## config.mk

```make
export PLATFORM = ihp-sg13g2
export DESIGN_NAME = steering_scan_ctrl
export DESIGN_NICKNAME = d
export VERILOG_FILES = /design/src/rtl/steering_scan_ctrl.sv
export SDC_FILE = /design/constraint.sdc
export NUM_CORES = 1
export LEC_CHECK = 0
export ABC_AREA = 1
export BUFFER_PORTS_ARGS = -buffer_cell sg13g2_buf_2
export CORE_MARGIN = 18
export CORE_UTILIZATION = 35
export CTS_CLUSTER_DIAMETER = 200
export DETAILED_ROUTE_END_ITERATION = 8
export PLACE_DENSITY = 0.62
export SETUP_SLACK_MARGIN = 0.05
export SYNTH_ARGS = -nofsm -noshare
export SYNTH_HDL_FRONTEND = slang
export SYNTH_SLANG_ARGS = --single-unit
export TNS_END_PERCENT = 100
```

## constraint.sdc

```tcl
create_clock -name clk -period 3.8 [get_ports clk]
set_input_delay 0.19 -clock clk [delete_from_list [all_inputs] [get_ports clk]]
set_output_delay 0.19 -clock clk [all_outputs]
set_load 0.02 [all_outputs]
```

## src/rtl/steering_scan_ctrl.sv

```systemverilog
// Steered-response-power scan: steps the beamformer over a h/v angle grid, integrates output
// energy per point and reports the strongest point. Define STEER_POINT_STREAM_EN for a per-point energy stream.
module steering_scan_ctrl #(
    parameter int BIT_WIDTH      = 8,
    parameter int HORI_STEPS     = 5,
    parameter int VERT_STEPS     = 5,
    parameter int ANGLE_STRIDE   = 1,
    parameter int EN_HIGH_CYCLES = 4,
    parameter int SETTLE_CYCLES  = 64,
    parameter int WINDOW_LEN     = 256,
    parameter int ACC_WIDTH      = 2*BIT_WIDTH + $clog2(WINDOW_LEN)
) (
    input  logic                 clk,
    input  logic                 rst_n,
    input  logic                 start,
    input  logic                 abort,
    input  logic                 sample_valid,
    input  logic [BIT_WIDTH-1:0] delay_sum_data_in,
    output logic                 steering_angle_en_async,
    output logic [7:0]           steering_angle_hori,
    output logic [7:0]           steering_angle_vert,
    output logic                 busy,
    output logic                 done,
    output logic [7:0]           best_hori,
    output logic [7:0]           best_vert,
    output logic [ACC_WIDTH-1:0] best_energy
`ifdef STEER_POINT_STREAM_EN
    ,
    output logic                 point_valid,
    output logic [7:0]           point_hori,
    output logic [7:0]           point_vert,
    output logic [ACC_WIDTH-1:0] point_energy
`endif
);

    localparam int CNT_MAX0 = (EN_HIGH_CYCLES > SETTLE_CYCLES) ? EN_HIGH_CYCLES : SETTLE_CYCLES;
    localparam int CNT_MAX  = (CNT_MAX0 > WINDOW_LEN) ? CNT_MAX0 : WINDOW_LEN;
    localparam int CNT_W    = $clog2(CNT_MAX + 1);
    localparam int IDX_W    = 16;

    typedef enum logic [2:0] {IDLE, PULSE, SETTLE, MEASURE, COMPARE, DONE} state_t;

    state_t                   state_reg, state_next;
    logic [CNT_W-1:0]         cnt_reg;
    logic [IDX_W-1:0]         h_reg, v_reg, h_adv, v_adv;
    logic [ACC_WIDTH-1:0]     acc_reg, best_acc_reg;
    logic [7:0]               best_h_reg, best_v_reg;
    logic                     best_valid_reg;
    logic                     h_last, v_last, better;
    logic signed [2*BIT_WIDTH-1:0] sample_ext;
    logic [2*BIT_WIDTH-1:0]   sample_sq;

    function automatic logic [7:0] to_angle(input logic [IDX_W-1:0] idx);
        return 8'(32'(idx) * 32'(ANGLE_STRIDE));
    endfunction

    // Sign-extend before squaring so the low 2*BIT_WIDTH product bits are the exact square.
    assign sample_ext = {{BIT_WIDTH{delay_sum_data_in[BIT_WIDTH-1]}}, delay_sum_data_in};
    assign sample_sq  = sample_ext * sample_ext;

    assign h_last = (h_reg == IDX_W'(HORI_STEPS - 1));
    assign v_last = (v_reg == IDX_W'(VERT_STEPS - 1));
    assign h_adv  = h_last ? '0 : h_reg + IDX_W'(1);
    assign v_adv  = h_last ? v_reg + IDX_W'(1) : v_reg;
    assign better = !best_valid_reg || (acc_reg > best_acc_reg);

    always_ff @(posedge clk or negedge rst_n) begin
        if (!rst_n) state_reg <= IDLE;
        else        state_reg <= state_next;
    end

    always_comb begin
        state_next              = state_reg;
        busy                    = (state_reg != IDLE);
        done                    = (state_reg == DONE);
        steering_angle_en_async = (state_reg == PULSE);
        if (abort) begin
            state_next = IDLE;
        end else begin
            case (state_reg)
                IDLE:    if (start) state_next = PULSE;
                PULSE:   if (cnt_reg == CNT_W'(EN_HIGH_CYCLES - 1)) state_next = SETTLE;
                SETTLE:  if (cnt_reg == CNT_W'(SETTLE_CYCLES - 1)) state_next = MEASURE;
                MEASURE: if (sample_valid && cnt_reg == CNT_W'(WINDOW_LEN - 1)) state_next = COMPARE;
                COMPARE: state_next = (h_last && v_last) ? DONE : PULSE;
                DONE:    state_next = IDLE;
                default: state_next = IDLE;
            endcase
        end
    end

    always_ff @(posedge clk or negedge rst_n) begin
        if (!rst_n) begin
            cnt_reg             <= '0;
            h_reg               <= '0;
            v_reg               <= '0;
            acc_reg             <= '0;
            best_acc_reg        <= '0;
            best_h_reg          <= '0;
            best_v_reg          <= '0;
            best_valid_reg      <= 1'b0;
            steering_angle_hori <= '0;
            steering_angle_vert <= '0;
            best_hori           <= '0;
            best_vert           <= '0;
            best_energy         <= '0;
        end else if (!abort) begin
            case (state_reg)
                IDLE: if (start) begin
                    h_reg               <= '0;
                    v_reg               <= '0;
                    cnt_reg             <= '0;
                    best_valid_reg      <= 1'b0;
                    best_acc_reg        <= '0;
                    best_h_reg          <= '0;
                    best_v_reg          <= '0;
                    steering_angle_hori <= '0;
                    steering_angle_vert <= '0;
                end
                PULSE: cnt_reg <= (cnt_reg == CNT_W'(EN_HIGH_CYCLES - 1)) ? '0 : cnt_reg + CNT_W'(1);
                SETTLE: begin
                    if (cnt_reg == CNT_W'(SETTLE_CYCLES - 1)) begin
                        cnt_reg <= '0;
                        acc_reg <= '0;
                    end else begin
                        cnt_reg <= cnt_reg + CNT_W'(1);
                    end
                end
                MEASURE: if (sample_valid) begin
                    acc_reg <= acc_reg + ACC_WIDTH'(sample_sq);
                    cnt_reg <= cnt_reg + CNT_W'(1);
                end
                COMPARE: begin
                    cnt_reg <= '0;
                    if (better) begin
                        best_acc_reg   <= acc_reg;
                        best_h_reg     <= steering_angle_hori;
                        best_v_reg     <= steering_angle_vert;
                        best_valid_reg <= 1'b1;
                    end
                    if (h_last && v_last) begin
                        // Results are published together with the done pulse; angles stay on the last point.
                        best_energy <= better ? acc_reg : best_acc_reg;
                        best_hori   <= better ? steering_angle_hori : best_h_reg;
                        best_vert   <= better ? steering_angle_vert : best_v_reg;
                    end else begin
                        h_reg               <= h_adv;
                        v_reg               <= v_adv;
                        steering_angle_hori <= to_angle(h_adv);
                        steering_angle_vert <= to_angle(v_adv);
                    end
                end
                default: ;
            endcase
        end
    end

`ifdef STEER_POINT_STREAM_EN
    assign point_valid  = (state_reg == COMPARE);
    assign point_hori   = point_valid ? steering_angle_hori : '0;
    assign point_vert   = point_valid ? steering_angle_vert : '0;
    assign point_energy = point_valid ? acc_reg : '0;
`endif

endmodule

```

* Word level (Yosys, flattened, before mapping)
Cells that the tools add are included.
Word-level totals: memories 0, RAM bits 0, output and inout bits 59, latch bits 0, ROM bits 0, bits in registers 165
Cells by class: add/sub/neg operators 4, bitwise gates (word level) 1, equal/unequal tests 20, shift operators 0, divide/modulo/power cells 0, $mul 1, mux-type cells 37, magnitude comparators 1, reduce and logical (&&, ||, !) cells 17
Operators by type and width (number):
- 24-bit 2-to-1 mux | 4
- 24-bit case mux with 2 select lines | 2
- 16-bit 2-to-1 mux | 5
- 16-bit case mux with 2 select lines | 2
- 8-bit case mux with 2 select lines | 4
- 9-bit case mux with 5 select lines | 1
- 8-bit 2-to-1 mux | 5
- 9-bit 2-to-1 mux | 4
- 16-bit by 1-bit adder with 16-bit output, second input constant | 2
- 16-bit by 3-bit equality test with 1-bit output, second input constant | 2
- 24-bit by 16-bit adder with 24-bit output | 1
- 24-bit greater-than comparator | 1
- 4-bit AND reduction | 5
- 3-bit 2-to-1 mux | 6
- 8-bit by 8-bit multiplier with 16-bit output | 1
- 3-bit case mux with 5 select lines | 1
- 2-bit != test, second input constant | 6
- 9-bit by 1-bit adder with 9-bit output, second input constant | 1
- 9-bit by 2-bit equality test with 1-bit output, second input constant | 1
- 9-bit by 6-bit equality test with 1-bit output, second input constant | 1
- 9-bit by 8-bit equality test with 1-bit output, second input constant | 1
- 3-bit != test, second input constant | 3
- 3-bit by 2-bit equality test with 1-bit output, second input constant | 2
- 3-bit equality test, second input constant | 2
- 14 further kinds | 18

* Longest topological paths before layout
Gate-level depths: netlist of run 1.
depth after elaboration 5, gate-level depth with buffers 41

* Worst setup path before layout of run 1
Ideal clock, no wire load.
kind input port to flip-flop, from input port delay_sum_data_in[3], to register acc_reg[23], path buffers 2, arrival time 2.590 ns, stages on the path 32, setup time 0.119 ns, setup slack 1.092 ns, cell sequence buf_16 -> nand2_2 -> inv_2 -> o21ai_1 -> nand3_1 -> inv_2 -> nand2_2 -> o21ai_1 -> xnor2_1 -> xnor2_1 -> xor2_1 -> xor2_1 -> inv_1 -> nand2_2 -> nand2_2 -> nor2_2 -> nand2_2 -> nor2_2 -> nor2_2 -> nand2_2 -> nand2_2 -> nand2_2 -> xnor2_1 -> nor2b_2 -> nand2_2 -> nand2_2 -> nand3_1 -> buf_4 -> nor3_2 -> nand2_1 -> nand2_1 -> nor2b_2
On the way: word-level cells in the longest chain between the ends 4
Ends and longest elaborated chain:
- start: declaration | line 18 | input logic [BIT_WIDTH-1:0] delay_sum_data_in,
- 8-bit by 8-bit multiplier with 16-bit output | line 59 | assign sample_sq = sample_ext * sample_ext;
- 24-bit by 16-bit adder with 24-bit output | line 130 | acc_reg <= acc_reg + ACC_WIDTH'(sample_sq);
- 24-bit 2-to-1 mux | line 129 | MEASURE: if (sample_valid) begin
- 24-bit case mux with 2 select lines | line 108 | case (state_reg)
- end signal: assignment | line 130
- end: declaration | line 46 | logic [ACC_WIDTH-1:0] acc_reg, best_acc_reg;
No other way between the ends. The select of a mux whose other input is x is not followed. A chain may end at the register's enable or synchronous reset.

* Worst setup path in the final report of run 1
Same ends and word-level chain as after synthesis.

==> results of run 1 <==
[cell families (layout without fill, tap and decap cells)]
family	after synthesis	after routing	synth area share (%)
buf+inv	255	398	9.547
flops	149	149	40.82
compound gates	291	291	15.32
simple gates	653	653	29.86
xor+xnor	55	55	4.464
[cell usage after synthesis, drive strengths merged]
cell    instances
dfrbpq        149
xor2           12
and2            6
nand3          57
nand4          13
or2             3
and3            2
nand3b         10
inv           191
nand2         290
a21o            3
xnor2          43
a21oi         112
nor4           11
a221oi          6
nor2          174
nor3           39
nand2b         35
o21ai         151
nor2b          13
a22oi          19
buf            64
[worst paths after layout]
kind                                       startpoint                            endpoint  slack (ns)  cells after the start
max                              delay_sum_data_in[3]             acc_reg[23]$_DFFE_PN0P_        0.74                     32
min                                      sample_valid              cnt_reg[8]$_DFFE_PN0P_        0.20                      5
max reg2reg                    acc_reg[0]$_DFFE_PN0P_             acc_reg[23]$_DFFE_PN0P_        1.08                     27
min reg2reg                best_valid_reg$_DFFE_PN0P_          best_valid_reg$_DFFE_PN0P_        0.29                      2
max in group asynchronous                       rst_n          best_energy[8]$_DFFE_PN0P_        2.25                      7
min in group asynchronous                       rst_n  steering_angle_vert[3]$_DFFE_PN0P_        0.40                      2
[worst max-delay path, delay by kind of cell]
kind            cells  cell delay (ns)
simple gates       19             1.66
xor+xnor            4             0.65
buf+inv             6             0.49
compound gates      3             0.31
[power groups by stage]
stage	registers (mW)	logic, mW	clock network [mW]
floorplan	2.35	1.13	0
global placement	2.38	1.41	0
detailed placement	2.38	1.43	0
CTS	2.36	1.44	1.84
global route	2.37	1.62	1.93
finish	2.36	1.43	1.82
[metrics by stage]
stage                     setup slack, ns  cells  power [mW]  util [%]
after floorplan                     1.092   1403       3.480         -
after global placement             0.4816   1484       3.786     36.66
after detailed placement           0.3894   1484       3.811     36.66
after CTS                          0.7516   1545       5.643     39.80
after global routing               0.3250   1546       5.924     39.83
final                              0.7391   1546       5.619     39.83
[metal layers]
layer   wire length (um)  part of all wire (%)  global-route usage (%)
Metal2             19590                    57                   17.54
Metal3             14080                    41                   10.01
Metal4               981                   2.8                  0.1133
Metal5                 0                     0                       0
[area by class of cell]
cell class              instances  area (um2)
clock buffers                  49        1504
clock inverters                11       59.88
fillers                      3221       30270
inverters                     191        1083
multi-input cells             999        8878
flip-flops and latches        149        7299
repair buffers                147        1216
==> results.toml, run 1 <==
[clock_network]
cts_hold_buf = 1
cts_tree = "done"
numCtsBuffers = 49
insertion_delay_ns = 0.39
clkTransAtPathRegs_ns = 0.03
cts.repair_timing.setup_buffer_count = 0
clock_sinks = 149
cts-resized-gates = 0
clk_path_buf_depth = 3
cts_max_level = 5
cts.root.buffer_cell = "buf_8"

[placement]
dp_hpwl_mm = 27.49
io_buffer_count = 71
place_congestion = 0.4955
postPlaceCellArea_mm2 = 0.01844

[setup_path]
crit_path_max_incr_delay_ns = 0.21
critPathArrivalTime_ns = 3.30
worstSetupEndpointType = "flop"
worstPathMaxFanout = 6
path_class = "primary input to flop"
cp_common_cell = "nand2_1"
cp.required_ns = 4.03
crit_slowest_cell = "nand3_1"
startpoint_type = "primary input"

[timing]
setup_viol = 0
slew_headroom_pct = 77.38
rsz0062_at_grt = "false"
max_freq_mhz = 326.7
hold_viol = 0
fin_skew_ns = 0.03366
min_period_over_period_pct = 80.55
worst_pin_slew_ns = 0.5671
fin_crit_ns = 3.061
fin_hold_ws_ns = 0.1973
finalSetupTns_ns = 0
drv_fanout = 1
slew_violations = 0

[floorplanning]
die_x_um = 262.1
tap-cell-count = 0
start_util_pct = 35.55
fp-row-count = 59
coreArea_mm2 = 0.05031
fp.dieArea_mm2 = 0.06867
top_level_ports = 72
fp.dieH_um = 262.1

[power_and_ir_drop]
power.density_mw_per_mm2 = 280.4
irDropWorstVdd_mv = 5.852
comb_power_share_pct = 25.5
p_sw_mw = 1.542
pwr-share-clk_pct = 32.4
power_leakage_nw = 1988
internal_power_mw = 4.075
p_sw_share_pct = 27.44
seq_power_share_pct = 42.0

[synth]
ys_seq_area_share_pct = 40.82
syn-num-nets = 1416
yosys.area.top_type = "dfrbpq_1"
synth_cell_types = 33
synth_warnings = 1
synth_top_area_share_pct = 40.82
post_synth_main_area_contributors = "dfrbpq_1 (41%), nand2_1 (10%), o21ai_1 (7.7%)"
syn_avg_cell_area_um2 = 12.75
ys_ff_latch = 149
netlist_area_mm2 = 0.01788
synthCells = 1403

[layout]
layout_commonest_cell = "nand2_1"
layout_common_cells = "nand2_1 (256), inv_1 (192), nor2_1 (165)"
area_growth_pct = 12.05
postLayoutCellArea_mm2 = 0.02004
n_antenna_cell = 0
drive_gt1_share_pct = 11.71
nets = 1550

[drt]
first_pass_iters = 4
drt_iter0_drc = 483
ant_nets = 0
dr_total_vias = 9278
viasPerCell = 6.001
wl_per_cell_um = 22.42
wl_mm = 34.66
drcViolationCount = 0

[global_routing]
grt_overflow_total = 0
grt_pass1_vias = 9198
antenna_found_initial = 0
grt_max_degree = 17
grt_pass1_wl_mm = 56.64
track_usage_pct = 6.713

[worst_hold_path]
holdCritPathClass = "primary input to flop"

[status]
violations = "max-fanout violations"
outcome = "finished, violations left"

[flow_run]
drv_cap = 0
No activity file was read; power rests on OpenSTA's default activity.
==> inputs of run 2 (changes only) <==
--- a/config.mk
+++ b/config.mk
@@ -11,7 +11,7 @@
 export CORE_UTILIZATION = 35
 export CTS_CLUSTER_DIAMETER = 200
 export DETAILED_ROUTE_END_ITERATION = 8
-export PLACE_DENSITY = 0.62
+export PLACE_DENSITY = 0.64
 export SETUP_SLACK_MARGIN = 0.05
 export SYNTH_ARGS = -nofsm -noshare
 export SYNTH_HDL_FRONTEND = slang
==> constraint.sdc (replaced) <==
create_clock -name clk -period 2.7 [get_ports clk]
set_input_delay 0.135 -clock clk [delete_from_list [all_inputs] [get_ports clk]]
set_output_delay 0.135 -clock clk [all_outputs]
set_load 0.02 [all_outputs]
==> run 2 against run 1 <==
The run still ends with max-fanout violations unresolved. Routed wire length up 6.2%. Via count up 7.7%. Combinational power up 65%. Register-to-register slack worse by 0.88 ns. Worst setup slack worse by 0.70 ns. Global-route usage up 0.26 points. Sequential share of layout area down 2.9 points. Hold slack worse by 0.032 ns. Critical path type unchanged. Largest power group unchanged. Highest routed layer unchanged.
==> results.toml, run 2 (synthesis gave the netlist of run 1 again) <==
[worst_hold_path]
worstHoldStart = "delay_sum_data_in[0]"
min_to = "acc_reg[0]$_DFFE_PN0P_"
holdCritPathClass = "primary input to flop"
whs_path_depth = 4

[floorplanning]
coreArea_mm2 = 0.05031
fp.dieArea_mm2 = 0.06867
start_util_pct = 35.55
fp.dieH_um = 262.1
tap-cell-count = 0
die_x_um = 262.1
fp-row-count = 59
top_level_ports = 72

[drt]
drt_iter0_drc = 555
metal2_length_mm = 20.91
wl_per_cell_um = 21.18
drcViolationCount = 0
metal3_length_mm = 14.75
viasPerCell = 5.747
ant_nets = 0
maxUsedRoutingLayer = "Metal4"
first_pass_iters = 4
wl_metal4_mm = 1.151
wl_mm = 36.81
dr_total_vias = 9989

[clock_network]
cts_tree = "done"
clkTransAtPathRegs_ns = 0.03
insertion_delay_ns = 0.37
clock_sinks = 149
numCtsBuffers = 49
cts.root.buffer_cell = "buf_8"
clk_path_buf_depth = 3
cts_max_level = 5

[status]
violations = "max-fanout violations"
outcome = "finished, violations left"

[global_routing]
grt_pass1_vias = 9642
grt_pass1_wl_mm = 59.16
grt_max_degree = 17
track_usage_pct = 6.970
grt_overflow_total = 0
antenna_found_initial = 0

[setup_path]
worstReg2RegStart = "state_reg[2]$_DFFE_PN0P_"
cp.required_ns = 2.94
cp_common_cell = "nand2_2"
reg2reg_to = "v_reg[13]$_DFFE_PN0P_"
worstPathMaxFanout = 5
critPathArrivalTime_ns = 2.90
ff2ff_path_depth = 16
startpoint_type = "primary input"
reg2reg_slack_ns = 0.20
crit_slowest_cell = "o21ai_1"
path_class = "primary input to flop"
worstSetupEndpointType = "flop"
crit_path_max_incr_delay_ns = 0.22

[timing]
min_period_over_period_pct = 98.69
slew_headroom_pct = 81.63
slew_violations = 0
max_freq_mhz = 375.3
drv_fanout = 1
finalSetupTns_ns = 0
fin_crit_ns = 2.665
setup_viol = 0
fin_skew_ns = 0.006165
rsz0062_at_grt = "true"
fin_hold_ws_ns = 0.1651
hold_viol = 0
worst_pin_slew_ns = 0.4606

[layout]
layout_common_cells = "buf_1 (249), nand2_1 (234), inv_1 (188)"
area_growth_pct = 21.78
nets = 1742
n_antenna_cell = 0
drive_gt1_share_pct = 13.58
layout_commonest_cell = "buf_1"

[power_and_ir_drop]
internal_power_mw = 5.944
p_sw_share_pct = 27.84
seq_power_share_pct = 40.3
irDropWorstVdd_mv = 31.57
power_leakage_nw = 1897
p_sw_mw = 2.294
pwr-share-clk_pct = 31.1
comb_power_share_pct = 28.6
power.density_mw_per_mm2 = 378.3

[placement]
place_congestion = 0.4944
io_buffer_count = 71
dp_hpwl_mm = 28.98

[flow_run]
drv_cap = 0
## run 2: cell count changes in the layout (fill, tap and decap cells not counted), moves of 3 or more
cell / change
buf_2: +5
nand2_2: +22
buf_4: +4
nor2_2: +6
a21oi_2: +6
inv_2: +3
inv_1: -4
nor2_1: -6
nand2_1: -22
buf_1: +176
buf_8: +5
a21oi_1: -6
## run 2: per-stage QoR
step / total power, mW / utilization (%) / cell area [um2] / std cells / setup WS, ns
6_report: 8.239 / 43.29 / 21780 / 1738 / 0.03534
5_1_grt: 8.665 / 43.29 / 21780 / 1738 / -0.2301
4_1_cts: 8.175 / 42.48 / 21380 / 1721 / 0.06121
3_5_place_dp: 5.588 / 39.21 / 19730 / 1654 / -0.3583
3_3_place_gp: 5.542 / 39.21 / 19730 / 1654 / -0.2042
2_1_floorplan: 4.898 / - / 17880 / 1403 / 0.04652
## run 2: cell type report
type / count / area [um2]
clock buffer: 49 / 1504
clock inverter: 11 / 59.88
fill: 3147 / 28530
inverter: 191 / 1094
multi-input combinational: 999 / 9018
sequential: 149 / 7299
timing repair buffer: 339 / 2805
## run 2: critical path: cells and delay by family
kind | cells | cell delay (ns)
simple gates | 21 | 1.48
buf+inv | 7 | 0.51
xor+xnor | 4 | 0.51
compound gates | 2 | 0.26
## run 2: how the worst max path moves through the flow
stage	end	from	depth (start not counted)
final	acc_reg[20]$_DFFE_PN0P_	delay_sum_data_in[3]	34
after global routing	acc_reg[19]$_DFFE_PN0P_	delay_sum_data_in[3]	34
after CTS	acc_reg[20]$_DFFE_PN0P_	delay_sum_data_in[3]	34
after detailed placement	acc_reg[20]$_DFFE_PN0P_	delay_sum_data_in[7]	38
after global placement	acc_reg[20]$_DFFE_PN0P_	delay_sum_data_in[7]	38
after floorplan	acc_reg[23]$_DFFE_PN0P_	delay_sum_data_in[3]	32
## run 2: timing repair
| action | 4_1_cts | 5_1_grt |
|---|---|---|
| pin swaps | 3 | 40 |
| setup buffers | 5 | 17 |
| hold buffers | 2 | 0 |
| endpoints found under the hold margin | 6 | 0 |
| setup endpoints to repair | 3 | 15 |
| resized for setup | 3 | 52 |
| cloned | 0 | 0 |
## run 2: power by group through the flow
stage	registers (mW)	logic, mW	clock network, mW
floorplan	3.31	1.59	0
global placement	3.34	2.20	0
detailed placement	3.35	2.24	0
CTS	3.32	2.27	2.59
global route	3.34	2.65	2.68
finish	3.32	2.36	2.56
## run 2: metal layers
layer,vias up,global-route usage (%)
Metal1,5295,-
Metal3,228,10.17
Metal2,4466,18.53
Metal4,0,0.08180
Metal5,-,0
==> inputs of run 3 (changes only) <==
--- a/config.mk
+++ b/config.mk
@@ -12,6 +12,7 @@
 export CTS_CLUSTER_DIAMETER = 200
 export DETAILED_ROUTE_END_ITERATION = 8
 export PLACE_DENSITY = 0.64
+export RECOVER_POWER = 100
 export SETUP_SLACK_MARGIN = 0.05
 export SYNTH_ARGS = -nofsm -noshare
 export SYNTH_HDL_FRONTEND = slang
==> run 3 against run 2 <==
Cell count did not move. First-iteration DRC count rose by 4.5%. Largest power group unchanged. Combinational power barely moved. Die area did not move. Non-clock buffer count did not move. The flow still finishes with violations (max-fanout violations).
==> results.toml, run 3 (synthesis gave the netlist of run 1 again) <==
[status]
outcome = "finished, violations left"
violations = "max-fanout violations"

[placement]
place_congestion = 0.4944
io_buffer_count = 71
postPlaceCellArea_mm2 = 0.01973
dp_hpwl_mm = 28.98
dp_cells = 1654

[layout]
n_antenna_cell = 0
area_growth_pct = 21.11
layout_common_cells = "buf_1 (311), nand2_1 (235), inv_1 (188)"
multi_input_area_mm2 = 0.009010
register_area_mm2 = 0.007299
layout_commonest_cell = "buf_1"
drive_gt1_share_pct = 9.896
fillers = 3172
nets = 1742
instances_no_fill = 1738
postLayoutCellArea_mm2 = 0.02166

[clock_network]
cts.root.buffer_cell = "buf_8"
clkTransAtPathRegs_ns = 0.03
cts_max_level = 5
cts_tree = "done"
clk_path_buf_depth = 3
insertion_delay_ns = 0.37
clock_sinks = 149
numCtsBuffers = 49

[floorplanning]
coreArea_mm2 = 0.05031
die_x_um = 262.1
fp.dieH_um = 262.1
tap-cell-count = 0
fp.dieArea_mm2 = 0.06867
start_util_pct = 35.55
top_level_ports = 72
fp-row-count = 59

[timing]
worst_pin_slew_ns = 0.4740
slew_headroom_pct = 81.09
min_period_over_period_pct = 99.39
setup_viol = 0
hold_viol = 0
rsz0062_at_grt = "true"
max_freq_mhz = 372.6
slew_violations = 0
fin_skew_ns = 0.006972
fin_crit_ns = 2.684
drv_fanout = 1

[setup_path]
worstSetupEndpointType = "flop"
worstReg2RegStart = "state_reg[0]$_DFFE_PN0P_"
cp.required_ns = 2.93
crit_slowest_cell = "o21ai_1"
cp_top_family = "simple AND/OR/NAND/NOR gates"
startpoint = "delay_sum_data_in[3]"
cp.buffers_inverters = 7
path_class = "primary input to flop"
crit_path_max_incr_delay_ns = 0.22
cp_common_cell = "nand2_2"
critPathArrivalTime_ns = 2.92
startpoint_type = "primary input"
worstPathMaxFanout = 5

[drt]
first_pass_iters = 5
wl_per_cell_um = 21.17
wl_metal4_mm = 1.157
drcViolationCount = 0
drt_iter0_drc = 580
metal2_length_mm = 20.88
metal3_length_mm = 14.75
ant_nets = 0
viasPerCell = 5.739
wl_mm = 36.79
dr_total_vias = 9974

[power_and_ir_drop]
pwr-share-clk_pct = 31.1
power.density_mw_per_mm2 = 380.0
comb_power_share_pct = 28.5
p_sw_share_pct = 27.85
p_sw_mw = 2.292
internal_power_mw = 5.936
irDropWorstVdd_mv = 31.45
power_leakage_nw = 1897
seq_power_share_pct = 40.4

[global_routing]
grt_overflow_total = 0
antenna_found_initial = 0
grt_max_degree = 17
track_usage_pct = 6.970
grt_pass1_wl_mm = 59.16
grt_pass1_vias = 9642

[worst_hold_path]
holdCritPathClass = "primary input to flop"
worstHoldStart = "delay_sum_data_in[0]"

[flow_run]
drv_cap = 0
-- run 3: changes by cell type in the layout (fill, tap and decap cells not counted) --
cell     before  now
buf_1       249  311
buf_2        77   15
nand2_1     234  235
nand2_2      56   55
nor2_1      159  160
nor2_2       15   14
-- run 3: per-layer routing --
layer | up-vias | track usage, % | part of all wire [%]
Metal1 | 5296 | - | -
Metal2 | 4454 | 18.53 | 57
Metal3 | 224 | 10.17 | 40
Metal4 | 0 | 0.08180 | 3.1
Metal5 | - | 0 | 0
-- run 3: path summary, 6_finish.rpt --
| path | slack, ns | cells after the start | endpoint |
|---|---|---|---|
| setup reg to reg | 0.07 | 16 | v_reg[13]$_DFFE_PN0P_ |
| hold / removal | 0.17 | 4 | acc_reg[0]$_DFFE_PN0P_ |
| max in group asynchronous | 1.38 | 6 | cnt_reg[7]$_DFFE_PN0P_ |
| hold reg to reg | 0.29 | 2 | best_h_reg[0]$_DFFE_PN0P_ |
| setup / recovery | 0.02 | 34 | acc_reg[20]$_DFFE_PN0P_ |
| min in group asynchronous | 0.43 | 2 | best_vert[6]$_DFFE_PN0P_ |
-- run 3: cell type report --
| type | count | area share, % |
|---|---|---|
| multi-input combinational | 999 | 41.60 |
| sequential | 149 | 33.70 |
| timing repair buffer | 339 | 12.43 |
| clock buffer | 49 | 6.944 |
| inverter | 191 | 5.051 |
| clock inverter | 11 | 0.2764 |
-- run 3: stage by stage --
stage               utilization [%]  hold slack (ns)  worst slack [ns]  total power, mW  setup TNS [ns]
floorplan                         -           0.2320           0.04652            4.898               0
global placement              39.21           0.2806           -0.2042            5.542          -1.350
detailed placement            39.21           0.2877           -0.3583            5.588          -2.727
CTS                           42.48           0.1549           0.06121            8.175               0
global route                  43.05           0.1622           -0.2301            8.656          -1.573
finish                        43.05           0.1692           0.01646            8.230               0
-- run 3: power groups by stage --
stage          Combinational, mW  Clock (mW)  Sequential [mW]
2_1_floorplan               1.59           0             3.31
5_1_grt                     2.64        2.68             3.34
3_3_place_gp                2.20           0             3.34
3_5_place_dp                2.24           0             3.35
4_1_cts                     2.27        2.59             3.32
6_report                    2.35        2.56             3.32
-- run 3: worst register-to-register path, stage by stage, from the launching register on --
cell	delay (ns)
dfrbpq_1	0.23
nor2_1	0.11
nand2_1	0.08
nor2_1	0.10
nor3_1	0.16
inv_1	0.19
nor2_1	0.30
nand2_1	0.12
inv_1	0.17
nand2_1	0.10
nor2_1	0.15
nand2_1	0.17
nor3_1	0.26
nand2_1	0.13
nor2_1	0.11
inv_1	0.05
a22oi_1	0.07
-- run 3: what timing repair did --
item                                    CTS  global route
endpoints found under the hold margin     6             0
pin swaps                                 3            40
gates resized for setup                   3            52
endpoints found under the setup margin    3            15
hold buffers                              2             0
setup buffers                             5            17
